===== config.mk =====
export PLATFORM = ihp-sg13g2
export DESIGN_NAME = ntt_twiddle_sequencer
export DESIGN_NICKNAME = d
export VERILOG_FILES = /design/src/rtl/ntt_twiddle_sequencer.sv
export SDC_FILE = /design/constraint.sdc
export NUM_CORES = 1
export LEC_CHECK = 0
export BUFFER_PORTS_ARGS = -buffer_cell sg13g2_buf_4
export CORE_MARGIN = 20
export CORE_UTILIZATION = 45
export DETAILED_ROUTE_END_ITERATION = 12
export PLACE_DENSITY = 0.66
export SYNTH_ARGS = -nofsm -noshare
export SYNTH_HDL_FRONTEND = slang
export SYNTH_SLANG_ARGS = --single-unit

===== constraint.sdc =====
create_clock -name clk -period 4.2 [get_ports clk]
set_input_delay 0.42 -clock clk [delete_from_list [all_inputs] [get_ports clk]]
set_output_delay 0.42 -clock clk [all_outputs]
set_load 0.005 [all_outputs]

===== src/rtl/ntt_twiddle_sequencer.sv =====
// Twiddle-ROM address sequencer for a 2^LOGN-point forward/inverse NTT.
// Issues two twiddle indices per cycle, one per butterfly unit. It then
// realigns valid/layer/last with the one-cycle registered ROM read.
module ntt_twiddle_sequencer #(
  parameter int LOGN      = 8,
  parameter int ADDR_W    = 8,
  parameter int LAYER_GAP = 4
) (
  input  logic                      clk,
  input  logic                      rst,
  input  logic                      start,
  input  logic                      inv,
  input  logic                      hold,
  output logic                      busy,
  output logic                      done,
  output logic                      rom_en,
  output logic [ADDR_W-1:0]         rom_addra,
  output logic [ADDR_W-1:0]         rom_addrb,
  output logic                      tw_valid,
  output logic [$clog2(LOGN)-1:0]   tw_layer,
  output logic                      tw_last,
  output logic                      tw_inv
);

  localparam int LW = $clog2(LOGN);
  localparam int PW = LOGN - 2;
  localparam logic [LW-1:0]   TOP_LAYER = LW'(LOGN - 1);
  localparam logic [ADDR_W:0] ONE       = (ADDR_W + 1)'(1);
  localparam logic [3:0]      GAP_END   = 4'(LAYER_GAP - 1);

  localparam logic [1:0] S_IDLE  = 2'd0;
  localparam logic [1:0] S_RUN   = 2'd1;
  localparam logic [1:0] S_GAP   = 2'd2;
  localparam logic [1:0] S_FLUSH = 2'd3;

  logic [1:0]    state, nxt_state;
  logic [LW-1:0] l, nxt_l;
  logic [PW-1:0] c, nxt_c;
  logic [3:0]    gcnt, nxt_gcnt;
  logic          nxt_busy, nxt_done, nxt_inv;
  logic          issue, issue_p0;
  logic          last_layer;
  logic [LW-1:0] step_l;

  // Twiddle index for butterfly b of layer lyr. The extra bit keeps 2^(lyr+1)
  // representable on the top inverse layer before the final truncation.
  function automatic logic [ADDR_W-1:0] twiddle_addr(
    input logic [LW-1:0]   lyr,
    input logic [LOGN-2:0] b,
    input logic            inverse
  );
    logic [ADDR_W:0] span;
    logic [ADDR_W:0] grp;
    span = ONE << lyr;
    grp  = (ADDR_W + 1)'(b >> (TOP_LAYER - lyr));
    if (inverse) twiddle_addr = ADDR_W'((span << 1) - ONE - grp);
    else         twiddle_addr = ADDR_W'(span + grp);
  endfunction

  assign last_layer = tw_inv ? (l == '0) : (l == TOP_LAYER);
  assign step_l     = tw_inv ? (l - 1'b1) : (l + 1'b1);
  assign rom_en     = issue_p0 & ~hold;

  // Next-state and counter update; 'issue' marks a pair to register this edge.
  always_comb begin
    nxt_state = state;
    nxt_l     = l;
    nxt_c     = c;
    nxt_gcnt  = gcnt;
    nxt_busy  = busy;
    nxt_done  = 1'b0;
    nxt_inv   = tw_inv;
    issue     = 1'b0;
    case (state)
      S_IDLE: begin
        // A start coinciding with the done pulse is dropped.
        if (start && !done) begin
          nxt_state = S_RUN;
          nxt_inv   = inv;
          nxt_l     = inv ? TOP_LAYER : '0;
          nxt_c     = '0;
          nxt_busy  = 1'b1;
          issue     = 1'b1;
        end
      end
      S_RUN: begin
        if (&c) begin
          if (last_layer) begin
            nxt_state = S_FLUSH;
          end else if (LAYER_GAP == 0) begin
            nxt_l = step_l;
            nxt_c = '0;
            issue = 1'b1;
          end else begin
            nxt_state = S_GAP;
            nxt_gcnt  = '0;
          end
        end else begin
          nxt_c = c + 1'b1;
          issue = 1'b1;
        end
      end
      S_GAP: begin
        if (gcnt == GAP_END) begin
          nxt_state = S_RUN;
          nxt_l     = step_l;
          nxt_c     = '0;
          issue     = 1'b1;
        end else begin
          nxt_gcnt = gcnt + 1'b1;
        end
      end
      default: begin
        if (tw_valid && tw_last) begin
          nxt_state = S_IDLE;
          nxt_done  = 1'b1;
          nxt_busy  = 1'b0;
        end
      end
    endcase
  end

  // Sequencer registers; hold freezes everything except the done pulse.
  always_ff @(posedge clk or posedge rst) begin
    if (rst) begin
      state     <= S_IDLE;
      l         <= '0;
      c         <= '0;
      gcnt      <= '0;
      busy      <= 1'b0;
      done      <= 1'b0;
      tw_inv    <= 1'b0;
      issue_p0  <= 1'b0;
      rom_addra <= '0;
      rom_addrb <= '0;
      tw_valid  <= 1'b0;
      tw_layer  <= '0;
      tw_last   <= 1'b0;
    end else begin
      done <= hold ? 1'b0 : nxt_done;
      if (!hold) begin
        state    <= nxt_state;
        l        <= nxt_l;
        c        <= nxt_c;
        gcnt     <= nxt_gcnt;
        busy     <= nxt_busy;
        tw_inv   <= nxt_inv;
        issue_p0 <= issue;
        if (issue) begin
          rom_addra <= twiddle_addr(nxt_l, {nxt_c, 1'b0}, nxt_inv);
          rom_addrb <= twiddle_addr(nxt_l, {nxt_c, 1'b1}, nxt_inv);
        end
        // ---- stage boundary: ROM read, flags follow the issued pair ----
        tw_valid <= issue_p0;
        tw_layer <= l;
        tw_last  <= issue_p0 && last_layer && (&c);
      end
    end
  end

endmodule


==> results list, run 1 <==
- The path class of the tightest hold or removal check is register to register.
- Clock Sinks: 33
* Combined global-route utilization of all metal layers: between 6 and 7%
- TritonRoute pass-1 iters: 4
- Fraction of synthesized cell area in xor and xnor cells: roughly 1.9%
- Count of mapped cells out of synthesis: 248
- The number of global-route vias before repair was 1971.
- TritonCTS built the clock tree.
* Remaining antenna violation count after routing: 0
- The root buffer cell chosen for the clock tree is buf_4.
- Dividing the detail-routed wire length by the instance count gives 25.54 microns.
- Summing all multi-input logic gate instances after layout gives about 2100 sq um.
- Post-DR vias/cell: ~6.4
- The worst setup path is captured at a register.
* Floorplan core area: 8054 sq um
- Combinational cell fraction of total power: 37.1%
- Syn Std Cell Area: just under 4000 sq um
* Mux share of post-synthesis cell area: 12.74%
- Number of nets in the synthesized netlist: 253
- Registers take around 1600 sq um.
- Buffer levels on the longest clock path: 2
- Post-synthesis compound-gate area fraction: 17.91%
- IR analysis of the VDD net gives a maximum drop of 1.496 mV.
- After Yosys synthesis, and, or, nand and nor cells account for a little over a fifth of the synthesized area.
- Drt total wl: 7331 microns
- Number of filler cells placed in the layout: between 400 and 500
- After global routing the overflow that remains totals 0.
- The final-report hold violation count was 0.
- Sequential Power Share: 50.1%
- Gp weighted congestion: a little under 0.5
* Diodes inserted: 0
- After routing, the total negative slack on setup checks comes to 0 ns.
- Kind of critical path: register to register
- Proportion of netlist area held by the largest area contributor: about two fifths
- Run status: finished clean
- Sequential cell area fraction in the yosys report: between 40% and 50%
* Type of origin of the critical path: register
- Wire length of the first global-routing pass: 12000 microns
* Post-route cell area: 4434 sq um
- Ratio of cells with drive above 1 in the final layout: 16.03%
* Ranking of synthesized cells by area: dfrbpq_1 42%, mux2_1 9.8%, o21ai_1 5.4%
- IO Pins: 30
- In this run switching power makes up 28.46% of total power.
- For the worst setup path, the data required time is 4.31 ns.
- The later pin in the worst-skew pair is clocked with a latency of around 0.23 ns.
* Final Slew Violations: 0
- In this run the horizontal extent of the chip is 133.0 microns.
- The routed layout has 1847 vias.
- Timing would allow up to 0.5200 GHz.
- Biggest fanout along the worst timing path: 8
- Drt first-iter violations: 107
- Num tapcells: 0
- Total power after layout: roughly 1.3 mW
- The H-tree generated during clock tree synthesis spans 3 levels.
* FF+latch count, synth: 33
- For this run, design rule violations remaining after detail routing come to 0.
* Placed cell areas: 4266 sq um
- Row generation in the floorplan step produced 23 rows.
* Total clock buffers created by CTS: 9
* Rel. slew slack: 86.94%
- Hold timing on the final database bottoms out at a slack of 0.2969 ns.
- Maximum number of pins on one net before global-route repair: 9
- For this run, the number of Yosys warnings is 1.
* Count of buffers inserted at the top-level ports: 29
- Share of the clock period used by the worst path after layout: 45.79%
- Transition time of the tightest slew-check pin: 0.3274 ns
- Prior to clock tree synthesis, the placed netlist has a worst setup slack of 2.257 ns.
- The number of hold buffers added after CTS was 0.
- Post-Synthesis Mean Instance Area: 15.68 sq um
* Resized Gates After CTS: 0
* Die Outline Area: 17680 sq um
- Y dimension of the die: 133.0 microns
- Switching power: 0.3625 mW
- After clock tree synthesis, the clock-pin slew on the worst setup and hold paths is about 0.04 ns.
* Pwr per Cell Area: about 290 nW/um^2
- P_int: 0.9108 mW
- In this run, distinct cell masters in the synthesized netlist total 31.
* RSZ-0062 raised after global routing: no
* Post-CTS Setup Inserts: 0
- Setup violations remaining at the end of the flow were counted as 0.
- The clock period could shrink to between 1.5 and 2 ns.
- Relative to the synthesized area, the layout overhead comes to 14.05%.
- Arrival time of the worst setup path: 2.03 ns
* Dominant register cell in the synthesized netlist: dfrbpq_1
- After legalization and detailed placement, the total HPWL measured between 5000 and 6000 microns.
- Lkg Pwr: around 250 nW
- By area, the combinational part of the netlist is dominated by simple AND/OR/NAND/NOR gates.
- Of the total power, the clock network draws 12.8%.
* Initial core utilization: 48.28%
* Number of maximum-capacitance violations: 0
* Antenna violations before repair: 0
* Library cell with the largest summed area after synthesis: dfrbpq_1
- For the final database, setup skew stands at 0.003721 ns.
- At the end of the flow, the number of nets in the layout was 287.
* Worst-case setup margin in the final layout: 2.277 ns
- The number of max-fanout violations in the final report is 0.
## critical path: stages (launching register included)
cell      delay (ns)
dfrbpq_1        0.24
nand2b_2        0.18
nor3_2          0.28
mux2_1          0.24
a221oi_1        0.29
a21oi_1         0.09
a22oi_1         0.18
mux2_1          0.20
mux2_1          0.11
## worst paths after layout
check	from	to	slack, ns	cells past startpoint
worst min-delay path	tw_layer[1]$_DFFE_PP0N_	tw_layer[1]$_DFFE_PP0N_	0.30	2
worst min register to register	tw_layer[1]$_DFFE_PP0N_	tw_layer[1]$_DFFE_PP0N_	0.30	2
min in group asynchronous	rst	state[0]$_DFFE_PP0P_	0.49	2
worst max register to register	state[0]$_DFFE_PP0P_	rom_addra[0]$_DFFE_PP0P_	2.28	8
worst max-delay path	state[0]$_DFFE_PP0P_	rom_addra[0]$_DFFE_PP0P_	2.28	8
max in group asynchronous	rst	rom_addra[0]$_DFFE_PP0P_	2.95	5
## power groups by stage
stage	Clock, mW	Sequential (mW)	Combinational [mW]
6_report	0.163	0.638	0.473
5_1_grt	0.181	0.651	0.523
4_1_cts	0.169	0.640	0.480
3_5_place_dp	0	0.645	0.478
3_3_place_gp	0	0.641	0.475
2_1_floorplan	0	0.620	0.325
## flip-flops by register name, indices dropped and copies added, names as in the netlist
name,flops
l,3
state,2
tw_inv,1
issue_p0,1
rom_addra,7
busy,1
rom_addrb,2
done,1
tw_layer,3
gcnt,4
tw_last,1
tw_valid,1
c,6
## routing by layer
metal   vias to the layer above  GRT usage (%)  wire length (microns)
Metal4                        2         0.1875                    236
Metal5                        -              0                     10
Metal2                      837          15.64                   3816
Metal3                       31          9.464                   3267
Metal1                      977              -                      -
## synthesized netlist by cell type (3+ instances only)
master and number:
dfrbpq_1 33, nand2_1 25, o21ai_1 23, mux2_1 21, nor2_1 19, buf_1 17
a21oi_1 14, a21o_1 11, and2_1 9, inv_1 9, a221oi_1 8, a22oi_1 7
nand3_1 7, nor3_1 6, nand2b_1 5, xnor2_1 5, nor2b_1 4, or2_1 4
and3_1 3, mux4_1 3, nand4_1 3
## cell type report
class / instances / share of cell area [%]
multi-input combinational: 189 / 47.34
sequential: 33 / 36.46
inverter: 9 / 1.105
timing repair buffer: 40 / 11.29
clock inverter: 7 / 0.8592
clock buffer: 9 / 2.946
## through the flow
step,util (%),instances
global route,55.06,287
detailed placement,52.96,271
CTS,55.06,287
finish,55.06,287
floorplan,-,248
global placement,52.96,271
## layout by cell type, fill, tap and decap left out, types with 5 or more instances in the layout
cell / synthesis / layout
and2_1: 9 / 9
buf_1: 17 / 11
o21ai_1: 23 / 23
buf_4: 0 / 38
inv_1: 9 / 16
a221oi_1: 8 / 8
nand2_1: 25 / 25
a22oi_1: 7 / 7
mux2_1: 21 / 21
nand2b_1: 5 / 5
a21o_1: 11 / 11
nor2_1: 19 / 19
nor3_1: 6 / 6
nand3_1: 7 / 7
xnor2_1: 5 / 5
dfrbpq_1: 33 / 33
a21oi_1: 14 / 14
## kinds of logic (layout without fill, tap and decap cells)
family,Yosys count,in the layout
simple gates,95,95
compound gates,65,65
flops,33,33
buf+inv,26,65
mux,24,24
xor+xnor,5,5
Power figures use the tool's default switching activity.
==> run 2: changes to the inputs <==
--- a/config.mk
+++ b/config.mk
@@ -5,11 +5,12 @@
 export SDC_FILE = /design/constraint.sdc
 export NUM_CORES = 1
 export LEC_CHECK = 0
+export ABC_AREA = 1
 export BUFFER_PORTS_ARGS = -buffer_cell sg13g2_buf_4
 export CORE_MARGIN = 20
 export CORE_UTILIZATION = 45
 export DETAILED_ROUTE_END_ITERATION = 12
-export PLACE_DENSITY = 0.66
+export PLACE_DENSITY = 0.68
 export SYNTH_ARGS = -nofsm -noshare
 export SYNTH_HDL_FRONTEND = slang
 export SYNTH_SLANG_ARGS = --single-unit
==> constraint.sdc (replaced) <==
create_clock -name clk -period 1.7 [get_ports clk]
set_input_delay 0.17 -clock clk [delete_from_list [all_inputs] [get_ports clk]]
set_output_delay 0.17 -clock clk [all_outputs]
set_load 0.005 [all_outputs]
==> run 2 against run 1 <==
  * Non-clock buffer count grew 11
  * Synthesized cell count rose by 20%
  * Clock skew up 0.0090 ns
==> results list, run 2 <==
- The run finished with clean final reports.
- Class of the tightest hold or removal check: primary input to register
- IO Pins: 30
- Most frequent cells in the layout: 64 x nand2_1, 39 x buf_4, 32 x dfrbpq_1, 29 x inv_1, 29 x nor2_1
* Clock Sinks: 33
- Summing all multi-input logic gate instances after layout gives roughly 2000 sq um.
- Routability-driven placement finished with a final weighted congestion of 0.4796.
- The floorplan step set the die width to 133.1 microns.
- Setup repair after global routing could not meet its margin everywhere.
- Detailed routing inserted a total of 1998 vias.
* Number of failing hold endpoints at the final stage: 0
- Setup violations remaining at the end of the flow were counted as 0.
* Y dimension of the die: 133.1 microns
- Count of unique library cells instantiated by Yosys: 26
- By count the netlist is led by 64 x nand2_1, 33 x dfrbpq_1, 29 x nor2_1, 28 x nand3_1, 22 x inv_1.
- In the final layout, the registers with the most flip-flops are rom_addra: 7 flops, c: 6 flops, gcnt: 4 flops.
- In this run the cell area of the synthesized design comes to 3897 sq um.
- The post-route netlist has 23.58% of its cells at a drive strength greater than 1.
- By area the synthesized netlist is led by dfrbpq_1 41%, nand2_1 12%, nand3_1 6.5%.
* Count leader, synth: nand2_1
- Sequential cell area fraction in the yosys report: 41.48%
- Final std cells w/o fill: 352
- HPWL after detailed placement: 5522 microns
- Rel. slew slack: 90.52%
- Summing all non-filler instances in the final layout gives an area of 4565 sq um.
- Total length of routed Metal3 wires: 3147 microns
* Post-DR vias/cell: between 5 and 6
- The number of global-route vias before repair was 1975.
- Dominant register cell in the synthesized netlist: dfrbpq_1
- Antenna violations before repair: 0
* Wire length of the first global-routing pass: 11530 microns
- Entering global routing, the biggest net connects 9 pins.
- Wire segments on Metal4 add up to around 180 microns in the final route.
- The synthesized design devotes to its leading area cell type approximately 41% of total area.
* Biggest fanout along the worst timing path: 8
- Remaining antenna violation count after routing: 0
* Post-Synthesis Mean Instance Area: around 13 sq um
- Net count reported at finish: 352
* Combinational cell fraction of total power: between 40 and 50%
- Clock skew on the completed layout was measured at 0.01276 ns.
- After floorplanning, the core was sized to cover approximately 8000 sq um.
- The register with the most flip-flops in the final layout is rom_addra.
* Num tapcells: 0
* Count of mapped cells out of synthesis: between 200 and 300
* Combined global-route utilization of all metal layers: slightly below 6%
- The tool flagged a number of max-cap violations equal to 0.
* Routed length per placed instance: just over 20 microns
- Commonest non-fill, non-tap cell in the layout: nand2_1
- The worst path uses about nine tenths of the clock period.
- Diodes inserted: 0
- Highest ir drop seen on vdd: 5.432 mV
- Clock power frac: a little over a tenth
- Die Outline Area: 17710 sq um
- Clock latency on the worst-skew pair: about 0.23 ns
- P_int: 2.429 mW
* H-tree level count: 3
- Synth-to-layout area growth: 17.13%
* Worst-path clk slew: approximately 0.050 ns
- Number of warnings issued by yosys: 1
* Library cell with the largest summed area after synthesis: dfrbpq_1
* TritonRoute pass-1 iters: 4
- Once the floorplan was initialized, standard cells occupied 48.39% of the core.
- The worst setup path is captured at a register.
* Metal2 Routed Length: approximately 3800 microns
- The number of max-fanout violations in the final report is 0.
* Placed cell areas: ~4400 sq um
- In this run the core area contains 23 standard-cell rows.
- Number of filler cells placed in the layout: 469
- The synthesized design contains 33 register bits.
- Clock tree from TritonCTS: built
- Sequential Power Share: 42.5%
* Kind of critical path: register to register
* Number of nets in the synthesized netlist: 302
* Buffer levels on the longest clock path: 2
* Required time reported for the critical path endpoint: 1.81 ns
* Remaining global-route overflow: 0
- Min cycle time layout: around 1.6 ns
- Of the total power, the share spent switching nets is 36.50%.
- The number of pins exceeding their max-slew limit in the final report came to 0.
* Arrival time of the worst setup path: 1.66 ns
- During placement, the flow inserted port buffers numbering 29.
* Drt total wl: a little over 7000 microns
- Timing would allow up to 0.6440 GHz.
- Pwr per Cell Area: 837.9 nW/um^2
- Total DRC errors in the routed layout: 0
* CTS root buffer: buf_4
- The register with the most flip-flops in the layout has 7 of them.
- Reg area: 1618 sq um
* Post-Place Cells: about 330
- Total clock buffers created by CTS: 9
- Drt first-iter violations: 73
* Switching power: approximately 1.4 mW
* Lkg Pwr: 241.6 nW
* Worst hold slack: ~0.13 ns
- Transition time of the tightest slew-check pin: 0.2376 ns
- STA classifies the critical path startpoint as a register.
## run 2: cell types whose count changed after synthesis, moves of 5 or more
cell and change:
nor2_1 +10, nor2_2 +9, nand3_1 +21, buf_1 -7, a21o_1 -6, a221oi_1 -8, nand2_1 +39, mux2_1 -20
and2_1 -7, nand2_2 +12, inv_2 +10, a22oi_1 -5, inv_1 +13, a21oi_1 +6
## run 2: final timing paths
kind,cells after the start,from,endpoint,slack [ns]
worst max-delay path,19,state[1]$_DFFE_PP0P_,rom_addrb[1]$_DFFE_PP0P_,0.15
worst min-delay path,2,hold,done$_DFF_PP0_,0.13
worst max register to register,19,state[1]$_DFFE_PP0P_,rom_addrb[1]$_DFFE_PP0P_,0.15
worst min register to register,2,tw_layer[1]$_DFFE_PP0N_,tw_layer[1]$_DFFE_PP0N_,0.29
max in group asynchronous,4,rst,c[2]$_DFFE_PP0N_,1.06
min in group asynchronous,2,rst,tw_inv$_DFFE_PP0N_,0.28
## run 2: cells by family (layout without fill, tap and decap cells)
| group | count (synthesis) | count (layout) | synth area share, % |
|---|---|---|---|
| compound gates | 50 | 50 | 12.48 |
| xor+xnor | 5 | 5 | 1.862 |
| buf+inv | 44 | 99 | 7.775 |
| flops | 33 | 33 | 41.48 |
| mux | 1 | 1 | 0.4656 |
| simple gates | 164 | 164 | 35.94 |
## run 2: worst max-delay path, stage by stage, from the launching register on
cell and delay [ns]:
dfrbpq_2 0.23, inv_2 0.05, nor3_2 0.10, nand2_2 0.09, nand2_2 0.06, inv_2 0.05, nand2_1 0.04, nand3_1 0.15
buf_8 0.13, buf_1 0.07, nand2_2 0.04, nor2_2 0.04, inv_2 0.05, nor2_1 0.04, nor2_2 0.08, nand2_2 0.05
nor2b_2 0.05, nor2_1 0.03, nand2_1 0.04, nand2_1 0.04
## run 2: area by class of cell
type	instances	area share [%]
multi-input combinational	220	43.32
clock inverter	7	0.8347
clock buffer	9	2.862
sequential	33	35.45
timing repair buffer	51	13.31
inverter	32	4.213
## run 2: through the flow
stage	total power, mW	utilization, %	setup WS, ns	setup TNS, ns
2_1_floorplan	2.837	-	0.4137	0
3_3_place_gp	3.382	54.02	0.1323	0
3_5_place_dp	3.396	54.02	0.1210	0
4_1_cts	3.825	56.12	0.09485	0
5_1_grt	4.098	56.68	-0.01756	-0.01756
6_report	3.825	56.68	0.1472	0
## run 2: repair_timing
item | in CTS | in global routing
resized for setup | 0 | 1
setup endpoints to repair | 0 | 7
setup buffers | 0 | 5
hold buffers | 0 | 0
## run 2: layer usage
layer	GRT usage (%)	share of wire (%)
Metal5	0	0
Metal2	14.29	53
Metal4	0.1067	2.5
Metal3	9.343	44
## run 2: power groups by stage
stage               sequential (mW)  clock, mW  combinational, mW
floorplan                      1.60          0               1.24
global placement               1.63          0               1.75
detailed placement             1.63          0               1.76
CTS                            1.63      0.425               1.77
global route                   1.65      0.449               2.00
finish                         1.63      0.416               1.78
